--- src/rtl/fifo_read_arbiter.sv ---
// fifo_read_arbiter
//   Read-side scheduler for the asynchronous FIFO. Shares the single FIFO read port
//   between NumReq consumers in the read clock domain using round-robin grants with
//   bounded bursts and a release after too many consecutive stalled grant cycles.
//
// Ports
//   read_clk    read-domain clock, all logic on posedge
//   read_rst_n  asynchronous active-low reset
//   req         per-consumer request (level)
//   ready       per-consumer "can take a word next cycle"
//   fifo_empty  FIFO empty flag from read_ctrl
//   fifo_rdata  FIFO read data, captured when read_en is accepted
//   read_en     read strobe to read_ctrl, never asserted while fifo_empty
//   grant       one-hot current owner (registered), zero while idle
//   out_data    registered copy of the word read
//   out_valid   out_data valid this cycle
//   out_dest    one-hot consumer that owns out_data

module fifo_read_arbiter #(
    parameter int unsigned DataWidth    = 8,
    parameter int unsigned NumReq       = 4,
    parameter int unsigned BurstLen     = 4,
    parameter int unsigned EmptyTimeout = 8
) (
    input  logic                 read_clk,
    input  logic                 read_rst_n,
    input  logic [NumReq-1:0]    req,
    input  logic [NumReq-1:0]    ready,
    input  logic                 fifo_empty,
    input  logic [DataWidth-1:0] fifo_rdata,
    output logic                 read_en,
    output logic [NumReq-1:0]    grant,
    output logic [DataWidth-1:0] out_data,
    output logic                 out_valid,
    output logic [NumReq-1:0]    out_dest
);

    localparam int unsigned IdxW   = $clog2(NumReq);
    localparam int unsigned BeatW  = $clog2(BurstLen) + 1;
    localparam int unsigned StallW = $clog2(EmptyTimeout) + 1;

    typedef enum logic [0:0] {StIdle, StBurst} state_e;

    state_e                state_q, state_d;
    logic [IdxW-1:0]       owner_q, owner_d;
    logic [IdxW-1:0]       last_q, last_d;
    logic [NumReq-1:0]     grant_q, grant_d;
    logic [BeatW-1:0]      beat_cnt_q, beat_cnt_d;
    logic [StallW-1:0]     stall_cnt_q, stall_cnt_d;
    logic                  out_valid_q, out_valid_d;
    logic [DataWidth-1:0]  out_data_q, out_data_d;
    logic [NumReq-1:0]     out_dest_q, out_dest_d;

    logic                  pick_valid;
    logic [IdxW-1:0]       pick_idx;
    logic                  owner_req;
    logic                  owner_ready;
    logic                  stall;
    logic                  last_beat;
    logic                  timeout;
    logic                  release_grant;

    // Round-robin search starting just after the previous owner.
    always_comb begin
        int unsigned cand;
        pick_valid = 1'b0;
        pick_idx   = '0;
        cand       = 0;
        for (int unsigned k = 1; k <= NumReq; k++) begin
            cand = (32'(last_q) + k) % NumReq;
            if (!pick_valid && req[cand[IdxW-1:0]]) begin
                pick_valid = 1'b1;
                pick_idx   = cand[IdxW-1:0];
            end
        end
    end

    assign owner_req   = req[owner_q];
    assign owner_ready = ready[owner_q];

    assign read_en   = (state_q == StBurst) & owner_req & owner_ready & ~fifo_empty;
    assign stall     = (state_q == StBurst) & owner_req & ~read_en;
    assign last_beat = read_en & (beat_cnt_q == BeatW'(BurstLen - 1));
    assign timeout   = stall & (stall_cnt_q == StallW'(EmptyTimeout - 1));
    // A dropped request can never coincide with a read, so no extra qualifier is needed.
    assign release_grant = last_beat | ~owner_req | timeout;

    always_comb begin
        state_d     = state_q;
        owner_d     = owner_q;
        last_d      = last_q;
        grant_d     = grant_q;
        beat_cnt_d  = beat_cnt_q;
        stall_cnt_d = stall_cnt_q;
        out_valid_d = read_en;
        out_data_d  = out_data_q;
        out_dest_d  = out_dest_q;

        // The word of an accepted read is presented on the following cycle,
        // tagged with the owner at issue time (also for the final beat).
        if (read_en) begin
            out_data_d = fifo_rdata;
            out_dest_d = grant_q;
        end

        case (state_q)
            StIdle: begin
                if (pick_valid) begin
                    state_d     = StBurst;
                    owner_d     = pick_idx;
                    grant_d     = NumReq'(1) << pick_idx;
                    beat_cnt_d  = '0;
                    stall_cnt_d = '0;
                end
            end
            StBurst: begin
                if (read_en) begin
                    beat_cnt_d  = beat_cnt_q + 1'b1;
                    stall_cnt_d = '0;
                end else if (stall) begin
                    stall_cnt_d = stall_cnt_q + 1'b1;
                end
                if (release_grant) begin
                    state_d = StIdle;
                    grant_d = '0;
                    last_d  = owner_q;
                end
            end
            default: begin
                state_d = StIdle;
                grant_d = '0;
            end
        endcase
    end

    always_ff @(posedge read_clk or negedge read_rst_n) begin
        if (!read_rst_n) begin
            state_q     <= StIdle;
            owner_q     <= '0;
            last_q      <= IdxW'(NumReq - 1);
            grant_q     <= '0;
            beat_cnt_q  <= '0;
            stall_cnt_q <= '0;
            out_valid_q <= 1'b0;
            out_data_q  <= '0;
            out_dest_q  <= '0;
        end else begin
            state_q     <= state_d;
            owner_q     <= owner_d;
            last_q      <= last_d;
            grant_q     <= grant_d;
            beat_cnt_q  <= beat_cnt_d;
            stall_cnt_q <= stall_cnt_d;
            out_valid_q <= out_valid_d;
            out_data_q  <= out_data_d;
            out_dest_q  <= out_dest_d;
        end
    end

    assign grant     = grant_q;
    assign out_valid = out_valid_q;
    assign out_data  = out_data_q;
    assign out_dest  = out_dest_q;

endmodule

--- config.mk ---
export PLATFORM = ihp-sg13g2
export DESIGN_NAME = fifo_read_arbiter
export DESIGN_NICKNAME = d
export VERILOG_FILES = /design/src/rtl/fifo_read_arbiter.sv
export SDC_FILE = /design/constraint.sdc
export NUM_CORES = 1
export LEC_CHECK = 0
export BUFFER_PORTS_ARGS = -buffer_cell sg13g2_buf_4
export CORE_UTILIZATION = 40
export CTS_CLUSTER_SIZE = 8
export DETAILED_ROUTE_END_ITERATION = 16
export PLACE_DENSITY = 0.67
export SLEW_MARGIN = 40
export SYNTH_ARGS = -nofsm -noshare
export SYNTH_HDL_FRONTEND = slang
export SYNTH_SLANG_ARGS = --single-unit
--- constraint.sdc ---
create_clock -name read_clk -period 1.2 [get_ports read_clk]
set_input_delay 0.24 -clock read_clk [delete_from_list [all_inputs] [get_ports read_clk]]
set_output_delay 0.24 -clock read_clk [all_outputs]
set_load 0.01 [all_outputs]
# Yosys cells after proc, flatten, opt, wreduce, memory -nomap -nowiden

Index checks and enable logic that the tools add are counted.

Logic and storage cells: 83
Bits in registers: 29
Output and inout port bits: 18
Input bits: 19

Shift operators: 1
Mux-type cells: 33
Reduce and logical (&&, ||, !) cells: 11
Bitwise logic cells: 12
Order comparisons: 5
$add $sub $neg: 6
Eq/ne operators: 6

Operators by type and width:

| cell                                                                         | number |
|---|---|
| 4-bit two-way mux                                                            | 5 |
| 4-bit one-hot mux with 2 select lines                                        | 2 |
| 2-bit by 3-bit less-than comparator with 1-bit output, second input constant | 5 |
| 1-bit binary-select mux with 2-bit select                                    | 6 |
| 1-bit two-way mux                                                            | 12 |
| 2-bit AND reduction                                                          | 5 |
| 2-bit two-way mux                                                            | 4 |
| 1-bit bitwise AND                                                            | 6 |
| 3-bit two-way mux                                                            | 2 |
| 3-bit one-hot mux with 2 select lines                                        | 1 |
| 2-bit by 1-bit adder with 2-bit output, second input constant                | 2 |
| 2-bit adder, second input constant                                           | 2 |
| 4-bit by 1-bit adder with 4-bit output, second input constant                | 1 |
| 4-bit by 3-bit equality test with 1-bit output, second input constant        | 1 |
| 2-bit inequality test, second input constant                                 | 2 |
| 1-bit NOT                                                                    | 4 |
| 1-bit by 2-bit << shifter with 4-bit output, first input constant            | 1 |
| 3-bit by 1-bit adder with 3-bit output, second input constant                | 1 |
| 3-bit by 2-bit equality test with 1-bit output, second input constant        | 1 |
| 1-bit logical AND                                                            | 3 |
| 1-bit logical NOT                                                            | 3 |
| 3-bit by 2-bit inequality test with 1-bit output, second input constant      | 1 |
| 2-bit by 1-bit inequality test with 1-bit output, second input constant      | 1 |
| 1-bit OR                                                                     | 2 |
| 1-bit one-hot mux with 2 select lines                                        | 1 |

# Logic depth before layout (Yosys ltp)

Gate-level depths: netlist (run 1).

Depth after elaboration: 16
Mapped depth: 6
Depth with buffers taken out: 5

# Worst setup path before layout (run 1)

No wires, ideal clock.

Path kind: register to register
Start point: register owner_q[0]
End point: register last_q[1]
Clock period less this slack: 1.195 ns
Required time: 1.078 ns
Path buffers: 0
Setup slack: 0.005 ns
Cell stages (with the launch flop): 6
Arrival: 1.073 ns
Library setup time: 0.122 ns
Cell sequence: dfrbpq_1 -> mux2_1 -> a22oi_1 -> mux2_1 -> a21oi_2 -> mux2_1

Cells in the longest elaborated chain, start to end: 10
Elaborated cells between the ends (all ways): 15
Classes of those cells: mux (4); bitwise (10); reduce/logical (1)

RTL lines:

| what                                      | line   | source |
|---|---|---|
| from (decl)                               | 45     | `logic [IdxW-1:0] owner_q, owner_d;` |
| from (signal assigned)                    | 149    | `owner_q <= owner_d;` |
| 1-bit binary-select mux with 2-bit select | 78     | `assign owner_req = req[owner_q];` |
| 1-bit two-way mux (implied by the code)   | 78     |  |
| 1-bit bitwise AND                         | 81, 82 |  |
| 1-bit bitwise AND (2 in a row)            | 81     | `assign read_en = (state_q == StBurst) & owner_req & owner_ready & ~fifo_empty;` |
| 1-bit NOT                                 | 82     | `assign stall = (state_q == StBurst) & owner_req & ~read_en;` |
| 1-bit bitwise AND                         | 82     |  |
| 1-bit bitwise AND                         | 84     | `assign timeout = stall & (stall_cnt_q == StallW'(EmptyTimeout - 1));` |
| 1-bit OR (*)                              | 86     | `assign release_grant = last_beat \| ~owner_req \| timeout;` |
| 2-bit AND reduction (no source line) (*)  | -      |  |
| to (signal assigned)                      | 140    | `last_q <= IdxW'(NumReq - 1);` |
| to (signal assigned)                      | 150    | `last_q <= last_d;` |
| to (decl)                                 | 46     | `logic [IdxW-1:0] last_q, last_d;` |

Every way passes the cells marked *; elsewhere a longest branch is shown, timed or not. The select of a mux whose other input is x is not followed.
A chain may end at the register's enable or synchronous reset.

# Final worst setup path (run 1)

Start point: register owner_q[0]
End point: register beat_cnt_q[1]

Cells in the longest elaborated chain, start to end: 7
Elaborated cells between the ends (all ways): 9
Classes of those cells: eq/ne (1); mux (4); bitwise (3); reduce/logical (1)

RTL lines:

| what                                       | line | source |
|---|---|---|
| 1-bit binary-select mux with 2-bit select  | 78   |  |
| 1-bit two-way mux (implied by the code)    | 78   |  |
| 1-bit bitwise AND                          | 81   |  |
| 1-bit bitwise AND (*) (2 in a row)         | 81   |  |
| 2-bit inequality test (no source line) (*) | -    |  |
| 2-bit AND reduction (no source line) (*)   | -    |  |
| to (signal assigned)                       | 152  | `beat_cnt_q <= beat_cnt_d;` |
| to (decl)                                  | 48   | `logic [BeatW-1:0] beat_cnt_q, beat_cnt_d;` |

Marked as above.

==> results of run 1 <==
==> area by class of cell <==
cell class,count,area (sq um),area share
multi-input combinational,89,1043,0.3012
sequential,29,1422,0.4107
inverter,4,21.77,0.006286
clock buffer,9,130.6,0.03772
clock inverter,3,16.33,0.004715
timing repair buffer,62,829.2,0.2394
==> per-stage QoR <==
| stage | std cells | setup slack, ns | total power, mW |
|---|---|---|---|
| 6_report | 196 | -0.05755 | 4.057 |
| 5_1_grt | 196 | -0.1277 | 4.292 |
| 4_1_cts | 197 | -0.04884 | 4.002 |
| 3_5_place_dp | 178 | -0.02838 | 3.400 |
| 3_3_place_gp | 178 | 0.01756 | 3.357 |
| 2_1_floorplan | 125 | 0.004805 | 2.796 |
==> logic make-up (layout without fill, tap and decap cells) <==
kind of cell / after synthesis / in the layout / share of synthesized area
AOI/OAI and AO/OA: 24 / 24 / 0.1028
buffers and inverters: 7 / 78 / 0.03929
DFF: 29 / 29 / 0.5593
muxes: 19 / 19 / 0.1436
and+or+nand+nor: 46 / 46 / 0.1550
==> registers in the layout (all words and copies together), names as in the netlist <==
signal and flops:
owner_q 2, out_data 8, beat_cnt_q 3, out_valid 1, stall_cnt_q 4, grant 4, state_q 1, out_dest 4
last_q 2
==> placed cells by master, fill, tap and decap left out, types with 4 or more instances in the layout <==
cell       n
buf_4     44
dfrbpq_1  28
mux2_1    18
nand2_1   14
buf_1     14
o21ai_1    8
inv_1      7
a21o_1     7
buf_8      7
buf_2      6
a21oi_1    5
nor2b_1    4
nor2_1     4
or2_1      4
nand2b_1   4
==> worst register-to-register path: stages, from the launching register on <==
cell and delay, ns:
dfrbpq_2 0.21, mux2_1 0.17, a22oi_1 0.16, nor2_2 0.09, buf_8 0.09, buf_2 0.11, buf_8 0.09, a21o_1 0.11
a21o_1 0.10
==> repair_timing <==
item / 4_1_cts / 5_1_grt
setup buffers: 7 / 2
setup endpoints to repair: 5 / 25
pin swaps: 5 / 4
resized for setup: 8 / 9
gates cloned: 0 / 0
==> worst min-delay path by stage <==
| stage | startpoint | end | cells past startpoint |
|---|---|---|---|
| after floorplan | beat_cnt_q[2] | beat_cnt_q[2] | 1 |
| after global placement | beat_cnt_q[2] | beat_cnt_q[2] | 1 |
| after detailed placement | grant[2] | grant[2] | 2 |
| after CTS | fifo_rdata[0] | out_data[0] | 2 |
| after global routing | fifo_rdata[2] | out_data[2] | 2 |
| final | fifo_rdata[2] | out_data[2] | 2 |
==> report_power, final <==
part	switching (mW)	internal, mW	total [mW]
clock network	0.232	0.281	0.513
logic	0.563	0.883	1.45
registers	0.209	1.89	2.10
total	1.00	3.05	4.06
==> per-layer routing <==
metal	global-route usage	up-vias	wire length, um
Metal4	0.002210	0	106
Metal1	-	602	-
Metal3	0.08978	16	2208
Metal5	0	-	0
Metal2	0.1389	514	2613
==> impl_metrics.ini, run 1 <==
[worst_setup_path]
r2r_cells = 8
rrSetupSlack_ns = -0.06
r2r-end = beat_cnt_q[1]
crit_chain = mux2_1 -> a22oi_1 -> nor2_2 -> buf_8 -> buf_2 -> buf_8 -> a21o_1 -> a21o_1
rr_startpoint = owner_q[0]
crit_end = beat_cnt_q[1]
startpoint = owner_q[0]
slowest_stage = dfrbpq_2
worstPathArrival_ns = 1.36
crit_cells = 8
crit_type = reg -> reg
critical-path-max-stage-delay_ns = 0.21
cp-start-kind = flip-flop
crit_required_ns = 1.30
end_kind = flip-flop
critical-path-top-delay-family = compound AO/OA/AOI/OAI gates
crit_fanout = 4
critical_path_buf_inv_count = 3

[placement]
gp_congestion = 0.5253
place.port_buffers = 36
placed_cell_area_sq_um = 3175
hpwl_mm = 3.704

[status]
violations = setup timing
status = finished, violations left

[drt]
wl_per_cell_um = 25.14
drtAntennaViolNets = 0
viasPerCell = 5.776
drtIter0Drc = 34
dr.pass1.iters = 4
vias = 1132
drcViolationCount = 0
drt-total-wl_mm = 4.928

[sta]
timing.hold.ws_ns = 0.2155
tightest_slew_ns = 0.3570
finalMaxSlewViolations = 0
drv_fanout = 0
min_period_ns = 1.258
finalCritPeriodShare = 1.048
rsz0062_at_grt = yes
setup_viol = 15
fin_skew_ns = 0.005054
setup_slack_ns = -0.05755
fin_setup_tns_ns = -0.3128
max-slew-margin-rel = 0.8576
hold_viol = 0
clock.fmax_mhz = 795.2

[clocking]
root_buffer = buf_4
clk_pin_slew_ns = 0.04
clkSinkCount = 29
clock_latency_ns = 0.22
cts_hold_buffers = 0
ctsLongestPathBuffers = 2
cts_buffers = 9
tritoncts = done
htree_levels = 3

[yosys]
synth_ff_type = dfrbpq_1
synth.distinct_cells = 26
syn_nets = 144
yosysWarnings = 1
synthCells = 125
yosysMostFrequentCell = dfrbpq_1
synth_seq_cells = 29
synth.top_cell.area_share = 0.5593
synth_common_cells = dfrbpq_1 (29), mux2_1 (18), nand2_1 (14)
syn_avg_cell_area_sq_um = 20.32
synth_area_leader_cell = dfrbpq_1
synth.area.top_cells = dfrbpq_1 (56%), mux2_1 (13%), nand2_1 (4.0%)
yosysSeqAreaShare = 0.5593
synth_area_sq_um = 2540

[global_routing]
overflow = 0
grt_pass1_wl_mm = 7.718
grt_pass1_vias = 1258
grt_max_degree = 9
grt_use_total = 0.05621
antenna_found_initial = 0

[pwr]
peakVddDrop_uv = 4805
p_leak_nw = 182.6
powerDensity_nw_per_um2 = 1171

[floorplanning]
fp-row-count = 20
dieWidth_um = 114.7
die_area_sq_um = 13150
die_h_um = 114.7
tap_cells = 0
core_area_sq_um = 5988
ios = 37
start_util = 0.4242

[cells_and_area]
postLayoutCoreUtil = 0.5785
syn_to_final_growth_pct = 36.36
final_area_sq_um = 3464
nFillCells = 328
num_antenna_cells = 0
drive_above_1_share = 0.3367
nNetsFinal = 214

[worst_hold_path]
holdCritPathClass = in -> reg

[job]
drv_cap = 0
(Power assumes the default switching activity.)
==> run 2: changes to the inputs <==
--- a/config.mk
+++ b/config.mk
@@ -6,10 +6,12 @@
 export NUM_CORES = 1
 export LEC_CHECK = 0
 export BUFFER_PORTS_ARGS = -buffer_cell sg13g2_buf_4
+export CAP_MARGIN = 0
 export CORE_UTILIZATION = 40
 export CTS_CLUSTER_SIZE = 8
 export DETAILED_ROUTE_END_ITERATION = 16
 export PLACE_DENSITY = 0.67
+export SETUP_SLACK_MARGIN = 0.15
 export SLEW_MARGIN = 40
 export SYNTH_ARGS = -nofsm -noshare
 export SYNTH_HDL_FRONTEND = slang
==> run 2 against run 1 <==
Compared with the run above: the run still ends with setup timing unresolved; clock power grew 9.2%; final area increased by 1.7%; critical path depth fell by 2; global-route usage hardly changed; wire length is 0.99% higher.
==> impl_metrics.ini, run 2 (synthesis results as in run 1) <==
[status]
status = finished, violations left
violations = setup timing

[worst_setup_path]
crit_required_ns = 0.96
crit_fanout = 3
crit_end = read_en
cp-start-kind = flip-flop
rr_startpoint = owner_q[0]
r2r_cells = 6
end_kind = output port
crit_type = reg -> out
startpoint = owner_q[0]
worstPathArrival_ns = 1.05
rrSetupSlack_ns = -0.05
r2r-end = last_q[0]

[worst_hold_path]
min-delay-start = fifo_rdata[1]
holdCritPathClass = in -> reg

[floorplanning]
dieWidth_um = 114.7
ios = 37
die_h_um = 114.7
start_util = 0.4242
tap_cells = 0
fp-row-count = 20
die_area_sq_um = 13150
core_area_sq_um = 5988

[drt]
viasPerCell = 5.891
drt-total-wl_mm = 4.977
drcViolationCount = 0
wl_per_cell_um = 24.64
drtAntennaViolNets = 0
vias = 1190
dr.pass1.iters = 4
drtIter0Drc = 105

[sta]
max-slew-margin-rel = 0.9042
clock.fmax_mhz = 777.4
min_period_ns = 1.286
fin_skew_ns = 0.006640
setup_viol = 9
finalCritPeriodShare = 1.072
tightest_slew_ns = 0.2402
finalMaxSlewViolations = 0
drv_fanout = 0
hold_viol = 0
timing.hold.ws_ns = 0.2173
setup_slack_ns = -0.08642
rsz0062_at_grt = yes

[clocking]
clock_latency_ns = 0.22
root_buffer = buf_4
ctsLongestPathBuffers = 2
tritoncts = done
cts_buffers = 9
clk_pin_slew_ns = 0.04
htree_levels = 3
clkSinkCount = 29

[job]
drv_cap = 0

[placement]
placed_cell_area_sq_um = 3173
pre_cts_slack_ns = -0.04555
hpwl_mm = 3.845
gp_congestion = 0.5063
place.port_buffers = 36
dp_cells = 177

[cells_and_area]
multi_input_area_sq_um = 1041
instances_no_fill = 202
syn_to_final_growth_pct = 38.71
nFillCells = 317
final_common_cell = buf_4
largest_reg_flops = 8
regArea_sq_um = 1424
final_area_sq_um = 3524
nNetsFinal = 216
drive_above_1_share = 0.3168
layout_common_cells = buf_4 (44), dfrbpq_1 (27), buf_1 (23), mux2_1 (18), nand2_1 (14)
num_antenna_cells = 0

[pwr]
p_leak_nw = 181.1
peakVddDrop_uv = 5178
powerDensity_nw_per_um2 = 1172

[global_routing]
antenna_found_initial = 0
grt_use_total = 0.05630
overflow = 0
grt_pass1_vias = 1199
grt_pass1_wl_mm = 7.941
grt_max_degree = 9
run 2: changes by cell type in the layout (fill, tap and decap cells not counted), sizes merged:
| cell | change |
|---|---|
| buf | +6 |
run 2: layout make-up:
class                   count  area share
flip-flops and latches     29      0.4042
clock buffers              13     0.04531
multi-input cells          89      0.2956
repair buffers             64      0.2441
clock inverters             3    0.004634
inverters                   4    0.006179
run 2: metrics by stage:
stage               setup TNS (ns)    util  power (mW)
global placement          -0.06556  0.5300       3.345
finish                     -0.2954  0.5885       4.130
global route                -1.046  0.5885       4.380
floorplan                        0       -       2.800
detailed placement         -0.1891  0.5300       3.400
CTS                        -0.2324  0.5761       4.080
run 2: per-layer routing:
metal   global-route usage  part of all wire  wire length [um]
Metal2              0.1492              0.53              2648
Metal3             0.08159              0.44              2195
Metal4            0.002947             0.027               133
Metal5                   0                 0                 0
run 2: report_power, final:
group | internal (mW) | switching [mW]
Clock | 0.318 | 0.241
Combinational | 0.897 | 0.572
Sequential | 1.89 | 0.209
Total | 3.11 | 1.02
run 2: worst min path at each step:
| stage | slack (ns) | cells after the start | to |
|---|---|---|---|
| 2_1_floorplan | 0.29 | 1 | beat_cnt_q[2] |
| 3_3_place_gp | 0.30 | 1 | beat_cnt_q[2] |
| 3_5_place_dp | 0.31 | 1 | out_data[3] |
| 4_1_cts | 0.21 | 2 | out_data[5] |
| 5_1_grt | 0.20 | 2 | out_data[1] |
| 6_report | 0.22 | 2 | out_data[1] |
run 2: worst max-delay path, cell delays in order, from the launching register on:
cell	delay, ns
dfrbpq_2	0.20
buf_2	0.09
mux4_1	0.22
nand2_2	0.07
nor2_2	0.09
buf_8	0.10
buf_8	0.07
run 2: timing repair:
action / 4_1_cts / 5_1_grt
gates resized for setup: 10 / 5
pin swaps: 10 / 6
setup endpoints to repair: 27 / 28
hold buffers: 0 / 0
setup buffers: 4 / 5
hold endpoints to repair: 0 / 0
==> run 3: changes to the inputs <==
--- a/config.mk
+++ b/config.mk
@@ -5,12 +5,13 @@
 export SDC_FILE = /design/constraint.sdc
 export NUM_CORES = 1
 export LEC_CHECK = 0
+export ABC_AREA = 1
 export BUFFER_PORTS_ARGS = -buffer_cell sg13g2_buf_4
 export CAP_MARGIN = 0
 export CORE_UTILIZATION = 40
 export CTS_CLUSTER_SIZE = 8
 export DETAILED_ROUTE_END_ITERATION = 16
-export PLACE_DENSITY = 0.67
+export PLACE_DENSITY = 0.66
 export SETUP_SLACK_MARGIN = 0.15
 export SLEW_MARGIN = 40
 export SYNTH_ARGS = -nofsm -noshare
==> run 3 against run 2 <==
Compared with the run above: the flow now finishes without violations; worst hold slack better by 0.0043 ns; flip-flop and latch count unchanged; count of clock-buffer cells in the layout fell by 4; sequential power about the same; area after synthesis grew 11%; fmax increased by 14%; synthesized cell count up 41%; final area rose by 10%; critical path depth rose by 2; power increased by 15%; final cell count rose by 27%; combinational power increased by 46%.
==> impl_metrics.ini, run 3 <==
[pwr]
comb_power_share = 0.450
p_switching_mw = 1.462
swShare = 0.3076
p_int_mw = 3.290
p_leak_nw = 197.8
powerDensity_nw_per_um2 = 1225
p_total_mw = 4.752
clockPowerShare = 0.106
peakVddDrop_uv = 19690
seqPwrFrac = 0.444

[placement]
place.port_buffers = 36
gp_congestion = 0.4967
hpwl_mm = 3.829

[worst_setup_path]
crit_type = reg -> out
crit_required_ns = 0.96
crit_fanout = 6
crit_top_cell = nand2_2
slowest_stage = dfrbpq_2
critical-path-top-delay-family = simple AND/OR/NAND/NOR gates
critical_path_buf_inv_count = 3
worstPathArrival_ns = 0.89
critical-path-max-stage-delay_ns = 0.22
end_kind = output port
cp-start-kind = flip-flop
crit_chain = inv_4 -> nand2_2 -> nand3_1 -> nand2_2 -> nor2_2 -> nand2_2 -> inv_4 -> buf_8

[sta]
drv_fanout = 0
max-slew-margin-rel = 0.9051
hold_viol = 0
clock.fmax_mhz = 883.1
finalCritPeriodShare = 0.9436
timing.hold.ws_ns = 0.2216
min_period_ns = 1.132
rsz0062_at_grt = yes
finalMaxSlewViolations = 0
fin_skew_ns = 0.003600
tightest_slew_ns = 0.2379
setup_viol = 0

[floorplanning]
dieWidth_um = 119.1
fp-row-count = 21
die_h_um = 119.1
die_area_sq_um = 14190
ios = 37
tap_cells = 0
start_util = 0.4269
core_area_sq_um = 6630

[drt]
viasPerCell = 5.086
vias = 1302
wl_per_cell_um = 19.97
drt-total-wl_mm = 5.112
drcViolationCount = 0
drtIter0Drc = 30
dr.pass1.iters = 4
drtAntennaViolNets = 0

[yosys]
synth_ff_type = dfrbpq_1
synth_common_cells = nand2_1 (38), dfrbpq_1 (29), nor2_1 (18)
yosysMostFrequentCell = nand2_1
yosysSeqAreaShare = 0.5019
synth.top_cell.area_share = 0.5019
synth_area_leader_cell = dfrbpq_1
syn_avg_cell_area_sq_um = 16.08
syn_nets = 195
synthCells = 176
synth_seq_cells = 29
yosysWarnings = 1
synth_area_sq_um = 2830
synth.distinct_cells = 25
synth.area.top_cells = dfrbpq_1 (50%), nand2_1 (9.7%), mux2_1 (7.7%)

[clocking]
clkSinkCount = 29
clk_pin_slew_ns = 0.04
cts_buffers = 9
root_buffer = buf_4
clock_latency_ns = 0.21
cts_hold_buffers = 0
tritoncts = done
ctsLongestPathBuffers = 2
htree_levels = 3

[cells_and_area]
drive_above_1_share = 0.4219
syn_to_final_growth_pct = 37.05
nFillCells = 370
multi_input_area_sq_um = 1339
final_common_cell = buf_4
layout_common_cells = buf_4 (44), buf_1 (29), dfrbpq_1 (27), nand2_1 (23), nor2_2 (22)
regArea_sq_um = 1424
nNetsFinal = 274
num_antenna_cells = 0
largest_reg_flops = 8

[worst_hold_path]
holdCritPathClass = in -> async

[global_routing]
grt_use_total = 0.05106
grt_max_degree = 9
antenna_found_initial = 0
grt_pass1_vias = 1351
grt_pass1_wl_mm = 7.963
overflow = 0

[status]
status = finished clean

[job]
drv_cap = 0
run 3: layout make-up:
class,instances,area share
flip-flops and latches,29,0.3672
multi-input cells,126,0.3452
repair buffers,70,0.2142
inverters,19,0.03555
clock buffers,9,0.03368
clock inverters,3,0.004210
run 3: routing by layer:
layer   GRT usage  wire (um)
Metal2     0.1179       2594
Metal4          0         20
Metal3    0.08945       2497
Metal5          0          0
run 3: timing repair:
action                                  CTS  global route
setup buffers                            13             8
resized for setup                        26            14
pin swaps                                10            10
endpoints found under the setup margin   28            29
run 3: worst reg2reg max path, stage delays in order (launching register included):
cell	delay (ns)
dfrbpq_2	0.23
inv_4	0.05
nand2_2	0.03
nand3_1	0.09
buf_1	0.09
nand2_1	0.03
nand2b_1	0.08
nand2_2	0.04
nand2_2	0.07
buf_1	0.08
a21oi_2	0.09
nand3_1	0.09
nand2_1	0.04
run 3: path summary, 6_finish.rpt:
path / from / slack, ns / cells after the start / to
max in group asynchronous: read_rst_n / 0.68 / 2 / owner_q[1]
worst max register to register: owner_q[0] / 0.07 / 12 / grant[3]
min in group read_clk: fifo_rdata[0] / 0.22 / 2 / out_data[0]
worst max-delay path: owner_q[0] / 0.07 / 8 / read_en
worst min register to register: beat_cnt_q[1] / 0.30 / 2 / beat_cnt_q[1]
worst min-delay path: read_rst_n / 0.22 / 1 / out_dest[0]
run 3: through the flow:
stage / setup TNS [ns] / worst slack, ns / utilization / std cells / cell area (sq um)
detailed placement: 0 / 0.04750 / 0.5145 / 223 / 3411
global route: -0.09082 / -0.01468 / 0.5851 / 256 / 3879
CTS: 0 / 0.04779 / 0.5687 / 248 / 3770
global placement: 0 / 0.05807 / 0.5145 / 223 / 3411
floorplan: 0 / 0.1881 / - / 176 / 2830
finish: 0 / 0.06766 / 0.5851 / 256 / 3879
run 3: power by group through the flow:
| stage | sequential, mW | clock, mW | combinational (mW) |
|---|---|---|---|
| after floorplan | 2.14 | 0 | 1.16 |
| after detailed placement | 2.12 | 0 | 1.78 |
| after global routing | 2.15 | 0.558 | 2.33 |
| final | 2.11 | 0.505 | 2.14 |
| after CTS | 2.12 | 0.518 | 2.00 |
| after global placement | 2.13 | 0 | 1.75 |
run 3: cells by family (layout without fill, tap and decap cells):
group	count (synthesis)	in the layout	share of synthesized area
multiplexers	12	12	0.07692
flip-flops	29	29	0.5019
XOR/XNOR	4	4	0.02051
buffers and inverters	21	101	0.06731
AO/OA/AOI/OAI	15	15	0.04999
AND/OR/NAND/NOR	95	95	0.2833
